### src/rtl/uart_rx_register_if.sv
// Receive-side bus: serial line and consumer read strobe in, RBR contents and status out.
interface uart_rx_register_if;
  logic       Rx;
  logic       Read;
  logic [7:0] Data_out;
  logic       RBR_Valid;
  logic       Frame_Err;
  logic       Overrun;
  logic       Busy;

  modport master (output Rx, Read, input Data_out, RBR_Valid, Frame_Err, Overrun, Busy);
  modport slave  (input Rx, Read, output Data_out, RBR_Valid, Frame_Err, Overrun, Busy);
endinterface

### src/rtl/uart_rx_register.sv
// UART receiver: synchronizes Rx, samples 8N1 frames at mid-bit, and moves each frame RSR -> RBR.
module uart_rx_register #(
  parameter int CLKS_PER_BIT = 868
) (
  input  logic                clk,
  input  logic                reset,
  uart_rx_register_if.slave   bus
);
  localparam int HALF = CLKS_PER_BIT >> 1;
  localparam int CW   = $clog2(CLKS_PER_BIT);
  localparam logic [CW-1:0] CNT_HALF = CW'(HALF - 1);
  localparam logic [CW-1:0] CNT_LAST = CW'(CLKS_PER_BIT - 1);

  typedef enum logic [1:0] {IDLE, START, DATA, STOP} state_t;

  state_t        state;
  logic [CW-1:0] cnt;
  logic [2:0]    bitn;
  logic [7:0]    rsr;
  logic          rx_meta, rx_s, rx_d;
  logic          load;

  // Load fires on the mid-stop sample, the same edge the FSM drops back to IDLE.
  assign load = (state == STOP) && (cnt == CNT_LAST);

  always_ff @(posedge clk) begin
    if (reset) begin
      state         <= IDLE;
      cnt           <= '0;
      bitn          <= '0;
      rsr           <= '0;
      rx_meta       <= 1'b1;
      rx_s          <= 1'b1;
      rx_d          <= 1'b1;
      bus.Data_out  <= '0;
      bus.RBR_Valid <= 1'b0;
      bus.Frame_Err <= 1'b0;
      bus.Overrun   <= 1'b0;
      bus.Busy      <= 1'b0;
    end else begin
      rx_meta <= bus.Rx;
      rx_s    <= rx_meta;
      rx_d    <= rx_s;

      // A load in the same cycle as Read wins: valid stays set, overrun is left alone.
      if (load) begin
        bus.Data_out  <= rsr;
        bus.Frame_Err <= ~rx_s;
        bus.RBR_Valid <= 1'b1;
        if (bus.RBR_Valid && !bus.Read) bus.Overrun <= 1'b1;
      end else if (bus.Read) begin
        bus.RBR_Valid <= 1'b0;
        bus.Overrun   <= 1'b0;
      end

      case (state)
        IDLE: begin
          // Only a falling edge arms the receiver, so a held-low break never retriggers.
          if (rx_d && !rx_s) begin
            state    <= START;
            cnt      <= '0;
            bus.Busy <= 1'b1;
          end
        end
        START: begin
          if (cnt == CNT_HALF) begin
            cnt <= '0;
            if (!rx_s) begin
              state <= DATA;
              bitn  <= '0;
            end else begin
              state    <= IDLE;
              bus.Busy <= 1'b0;
            end
          end else begin
            cnt <= cnt + 1'b1;
          end
        end
        DATA: begin
          if (cnt == CNT_LAST) begin
            cnt <= '0;
            rsr <= {rx_s, rsr[7:1]};
            if (bitn == 3'd7) state <= STOP;
            else              bitn  <= bitn + 3'd1;
          end else begin
            cnt <= cnt + 1'b1;
          end
        end
        STOP: begin
          if (cnt == CNT_LAST) begin
            cnt      <= '0;
            state    <= IDLE;
            bus.Busy <= 1'b0;
          end else begin
            cnt <= cnt + 1'b1;
          end
        end
        default: begin
          state    <= IDLE;
          bus.Busy <= 1'b0;
        end
      endcase
    end
  end
endmodule

### src/flat_wrapper.sv
// flat-port wrapper written by rule: the top's interface ports become plain ports
module uart_rx_register_flat 
#(
  parameter int CLKS_PER_BIT = 868
)
  (clk, reset, bus_Rx, bus_Read, bus_Data_out, bus_RBR_Valid, bus_Frame_Err, bus_Overrun, bus_Busy);
  uart_rx_register_if bus_i ();
  input  logic clk;
  input  logic reset;
  input wire logic [$bits(bus_i.Rx)-1:0] bus_Rx;
  input wire logic [$bits(bus_i.Read)-1:0] bus_Read;
  output wire logic [$bits(bus_i.Data_out)-1:0] bus_Data_out;
  output wire logic [$bits(bus_i.RBR_Valid)-1:0] bus_RBR_Valid;
  output wire logic [$bits(bus_i.Frame_Err)-1:0] bus_Frame_Err;
  output wire logic [$bits(bus_i.Overrun)-1:0] bus_Overrun;
  output wire logic [$bits(bus_i.Busy)-1:0] bus_Busy;
  assign bus_i.Rx = bus_Rx;
  assign bus_i.Read = bus_Read;
  assign bus_Data_out = bus_i.Data_out;
  assign bus_RBR_Valid = bus_i.RBR_Valid;
  assign bus_Frame_Err = bus_i.Frame_Err;
  assign bus_Overrun = bus_i.Overrun;
  assign bus_Busy = bus_i.Busy;
  uart_rx_register #(.CLKS_PER_BIT(CLKS_PER_BIT)) u_core (.clk(clk), .reset(reset), .bus(bus_i));
endmodule
### config.mk
export PLATFORM = ihp-sg13g2
export DESIGN_NAME = uart_rx_register_flat
export DESIGN_NICKNAME = d
export VERILOG_FILES = /design/src/rtl/uart_rx_register_if.sv /design/src/rtl/uart_rx_register.sv /design/src/flat_wrapper.sv
export SDC_FILE = /design/constraint.sdc
export NUM_CORES = 1
export LEC_CHECK = 0
export ABC_AREA = 1
export BUFFER_PORTS_ARGS = -buffer_cell sg13g2_buf_2
export CAP_MARGIN = 40
export CORE_UTILIZATION = 35
export DETAILED_ROUTE_END_ITERATION = 16
export PLACE_DENSITY_LB_ADDON = 0.15
export SLEW_MARGIN = 20
export SYNTH_ARGS = -nofsm -noshare
export SYNTH_HDL_FRONTEND = slang
export SYNTH_SLANG_ARGS = --single-unit
export TNS_END_PERCENT = 10
### constraint.sdc
create_clock -name clk -period 2.8 [get_ports clk]
set_input_delay 0.14 -clock clk [delete_from_list [all_inputs] [get_ports clk]]
set_output_delay 0.14 -clock clk [all_outputs]
set_load 0.03 [all_outputs]
-- Word-level counts from Yosys, hierarchy flattened
Index checks and enable logic that the tools add are counted.
- flip-flop bits (word level): 38
- bits of input ports: 4
- output and inout port bits: 12
- logic and storage cells: 70
- add/sub/neg operators: 2
- equality and inequality tests: 15
- muxes and demuxes: 25
- bitwise logic cells: 1
- reductions and logical operators: 15
- operators by type and width (cell ; number):
    10-bit two-way mux ; 3
    10-bit case mux with 3 select lines ; 1
    5-bit AND reduction ; 3
    2-bit two-way mux ; 6
    3-bit two-way mux ; 4
    10-bit by 1-bit adder with 10-bit output (second input constant) ; 1
    10-bit == test (second input constant) ; 1
    10-bit by 9-bit == test with 1-bit output (second input constant) ; 1
    2-bit by 1-bit inequality test with 1-bit output (second input constant) ; 5
    1-bit two-way mux ; 8
    2-bit inequality test (second input constant) ; 4
    2-bit case mux with 4 select lines ; 1
    3-bit case mux with 2 select lines ; 1
    2-bit == test (second input constant) ; 2
    2-bit AND reduction ; 2
    2-bit nonzero test ; 2
    3-bit by 1-bit adder with 3-bit output (second input constant) ; 1
    3-bit == test (second input constant) ; 1
    1-bit logical AND ; 3
    1-bit case mux with 3 select lines ; 1
    3-bit nonzero test ; 1
    2-bit by 1-bit == test with 1-bit output (second input constant) ; 1
    1-bit logical NOT ; 2
    2-bit logical NOT ; 1
    other kinds (2) ; 2

-- Depth between registers and ports, before layout
- depth in word-level cells: 4
- mapped depth: 10
- gate-level depth less buffers: 10

-- Least setup slack after synthesis
OpenSTA, ideal clock, no wires.
- path kind: reg2reg
- start: reg u_core.cnt[0]
- end: reg u_core.cnt[8]
- arrival time: 0.898 ns
- slack: 1.775 ns
- stages on the path, launching flop included: 7
- path through: dfrbpq_1 -> nand3_1 -> nor2_2 -> nand3_1 -> nor3_1 -> o21ai_1 -> nor3_2
- cells in the longest elaborated chain, start to end: 3
- RTL lines (item ; RTL line ; RTL):
    from (decl) ; uart_rx_register.sv:17 ; logic [CW-1:0] cnt;
    from (signal assigned) ; uart_rx_register.sv:76 ; cnt <= cnt + 1'b1;
    from (signal assigned) ; uart_rx_register.sv:86 ; cnt <= cnt + 1'b1;
    from (signal assigned) ; uart_rx_register.sv:95 ; cnt <= cnt + 1'b1;
    10-bit by 1-bit adder with 10-bit output, or another cell as far along ; uart_rx_register.sv:76, uart_rx_register.sv:86, uart_rx_register.sv:95 ;
    10-bit two-way mux, on equally long branches ; uart_rx_register.sv:66, uart_rx_register.sv:80, uart_rx_register.sv:90 ;
    10-bit case mux with 3 select lines * ; uart_rx_register.sv:56 ; case (state)
Mark *: on every way between the ends. The rest lies on a longest branch, timed or not.
A chain may end at the register's enable or synchronous reset.

-- Final worst setup path
- start: reg u_core.rx_d
- end: reg u_core.cnt[8]
- cells in the longest elaborated chain, start to end: 2
- RTL lines (item ; RTL line ; RTL):
    from (decl) ; uart_rx_register.sv:20 ; logic rx_meta, rx_s, rx_d;
    from (signal assigned) ; uart_rx_register.sv:43 ; rx_d <= rx_s;
    1-bit logical AND ; uart_rx_register.sv:59 ; if (rx_d && !rx_s) begin
    2-bit by 1-bit inequality test with 1-bit output (no line) ; - ;
No other way between the ends.

==> metrics <==
status completed; final setup TNS 0 ns; vias in the first global route 1594; dominant cells by area after synthesis dfrbpq_1 (55%), a21oi_1 (8.1%), o21ai_1 (6.2%); Seq/Total Area, Yosys 55.4%; synthesized area per cell 15.6 um2; Switching Share 22.1%; # hold bufs at CTS 0; Synth top area share 55.4%; final core utilization 42.2%; Syn Std Cell Area 3360 um2; grt Metal3 use 7.58%; crit path kind flip-flop to flip-flop; Worst Tran Pin Value 0.387 ns; placed cell count 268; Die Ht 133 um; maximum vdd ir drop 5490 uV; initial antenna violation count 0; first-pass GRT wire length 9.03 mm; clk sink count 38; slowest CP cell o21ai_1; Metal4 GRT Util 0%; Resize count post-CTS 0; Metal2 Track Usage GR 11.7%; site row count 25; Gate power share 14.9%; Worst setup SP type flip-flop; largest net degree at the start of global routing 9; crit end category flip-flop; max-slew violations 0; max-fanout violation count 0; clock latency on the worst-skew pair 0.23 ns; Port Buffers 15; area leader, netlist dfrbpq_1; Arr. time, crit path 1.39 ns; Period Utilization, post-route 46.1%; GP Congestion 0.463; num ports 16; Die ar. 17700 um2; fin worst setup slack 1.51 ns; Max Root-Sink Buffers 2; post-route ant nets 0; max_slew headroom 84.6%; Post-CTS Setup Inserts 0; Internal 934 uW; Tapcells 0; Final Setup Violations 0; pre-CTS setup slack 1.53 ns; htree depth 3; Starting DRT DRC Count 88; vias per cell 5.30; busiest grt layer Metal2; CTS tree built; fmax 0.775 GHz; Pre-Repair DR Iteration Count 4; HPWL Detailed 4.12 mm; proportion of layout cells with a drive suffix above 1 11.8%; Die W 133 um; Worst EP required 2.90 ns; Starting Density 36.5%; grt ovf 0; area grow syn2layout 15.7%; clk root buf buf_4; Non-Filler Instances 279; most frequent CP cell o21ai_1; PD cells 309 nW/um2; DRC 0; worst stage delay on the critical path 0.31 ns; drt wl/cell 19.2 um; RSZ-0062 raised after global routing false; post-synthesis cell type count 23; Net Switching 266 uW; Clk network pwr share 20.5%; Total Routing Usage GR 4.69%; post-synthesis register bit count 38; Hold Crit Class primary input to flip-flop; Setup Skew 0.00625 ns; Fin. Hold Viols 0; Pwr Total 1200 uW; TritonCTS Buffers 9; maximum fanout along the worst path 8; CORE AREA 9210 um2; crit-path cells inv_1 -> o21ai_1 -> nand3_1 -> nor3_1 -> o21ai_1 -> nor3_2; Synth Instances 216; Yosys warning count 1; LEAKAGE 0.338 uW; DRT Wirelength 5.36 mm; via count 1479; sequential power share 64.7%; clock-pin slew on the worst setup and hold paths 0.04 ns; internal reg-to-reg setup slack 1.51 ns; Max Cap Violations 0; Nets 283; crit path time final 1.29 ns; # diodes 0
layer usage:
| layer | part of all wire [%] | wire length (um) |
|---|---|---|
| Metal5 | 0 | 0 |
| Metal2 | 55 | 2930 |
| Metal4 | 1.6 | 84 |
| Metal3 | 44 | 2350 |
power groups by stage:
stage	Clock, uW	Combinational (uW)	Sequential, uW
after global placement	0	180	785
after global routing	279	207	777
final	246	178	776
after CTS	255	179	775
after floorplan	0	141	782
after detailed placement	0	178	785
cell usage after synthesis:
| cell type | instances |
|---|---|
| buf_8 | 1 |
| dfrbpq_1 | 38 |
| nor3_2 | 3 |
| nand2_1 | 28 |
| tiehi | 1 |
| inv_1 | 27 |
| o21ai_1 | 23 |
| nand2_2 | 2 |
| a21oi_1 | 30 |
| buf_1 | 4 |
| nor2b_1 | 5 |
| a221oi_1 | 1 |
| nand2b_1 | 4 |
| nor2_2 | 3 |
| and2_1 | 1 |
| nor4_1 | 3 |
| nand4_1 | 3 |
| xor2_1 | 1 |
| buf_2 | 1 |
| nand3_1 | 10 |
| nor2_1 | 17 |
| nor3_1 | 9 |
| nand2b_2 | 1 |
cells by family after synthesis:
logic type | share of synthesized area (%)
simple gates | 23.0
compound gates | 14.7
flops | 55.4
buf+inv | 6.21
xor+xnor | 0.432
other cells | 0.216
state kept, by name, indices dropped and copies added (netlist names):
signal,cells
u_core.bitn,3
u_core.bus.Busy,1
u_core.bus.Data_out,8
u_core.bus.Frame_Err,1
u_core.bus.Overrun,1
u_core.bus.RBR_Valid,1
u_core.cnt,10
u_core.rsr,8
u_core.rx_d,1
u_core.rx_meta,1
u_core.rx_s,1
u_core.state,2
metrics by stage:
step	hold WS, ns	instance area (um2)
floorplan	0.201	3630
global placement	0.262	3750
detailed placement	0.261	3750
CTS	0.0535	3890
global route	0.0414	3890
finish	0.0671	3890
final timing paths:
| check | start | end | cells after the start |
|---|---|---|---|
| setup reg to reg | u_core.rx_d | u_core.cnt[8] | 6 |
| hold / removal | bus_Rx | u_core.rx_meta | 2 |
| hold reg to reg | u_core.rx_meta | u_core.rx_s | 1 |
| setup / recovery | u_core.rx_d | u_core.cnt[8] | 6 |
worst max-delay path, delay by kind of cell (launching register included):
kind	cells	cell delay (ns)
flip-flops	1	0.18
AO/OA/AOI/OAI	2	0.42
buffers and inverters	1	0.03
AND/OR/NAND/NOR	3	0.53
area by class of cell:
type | instances | area [um2]
Fill cell | 601 | 5320
Clock buffer | 9 | 131
Clock inverter | 2 | 10.9
Inverter | 27 | 147
Tie cell | 38 | 276
Sequential cell | 38 | 1860
Multi-Input combinational cell | 144 | 1280
Timing Repair Buffer | 21 | 180
layout by cell type, fill, tap and decap left out:
cell,instances
dfrbpq_1,38
tiehi,38
a21oi_1,30
inv_1,29
nand2_1,28
o21ai_1,23
nor2_1,17
buf_2,15
nand3_1,10
nor3_1,9
buf_4,9
buf_1,6
nor2b_1,5
nand2b_1,4
nor3_2,3
nor2_2,3
nand4_1,3
nor4_1,3
nand2_2,2
and2_1,1
nand2b_2,1
xor2_1,1
a221oi_1,1
Power figures use the tool's default switching activity.
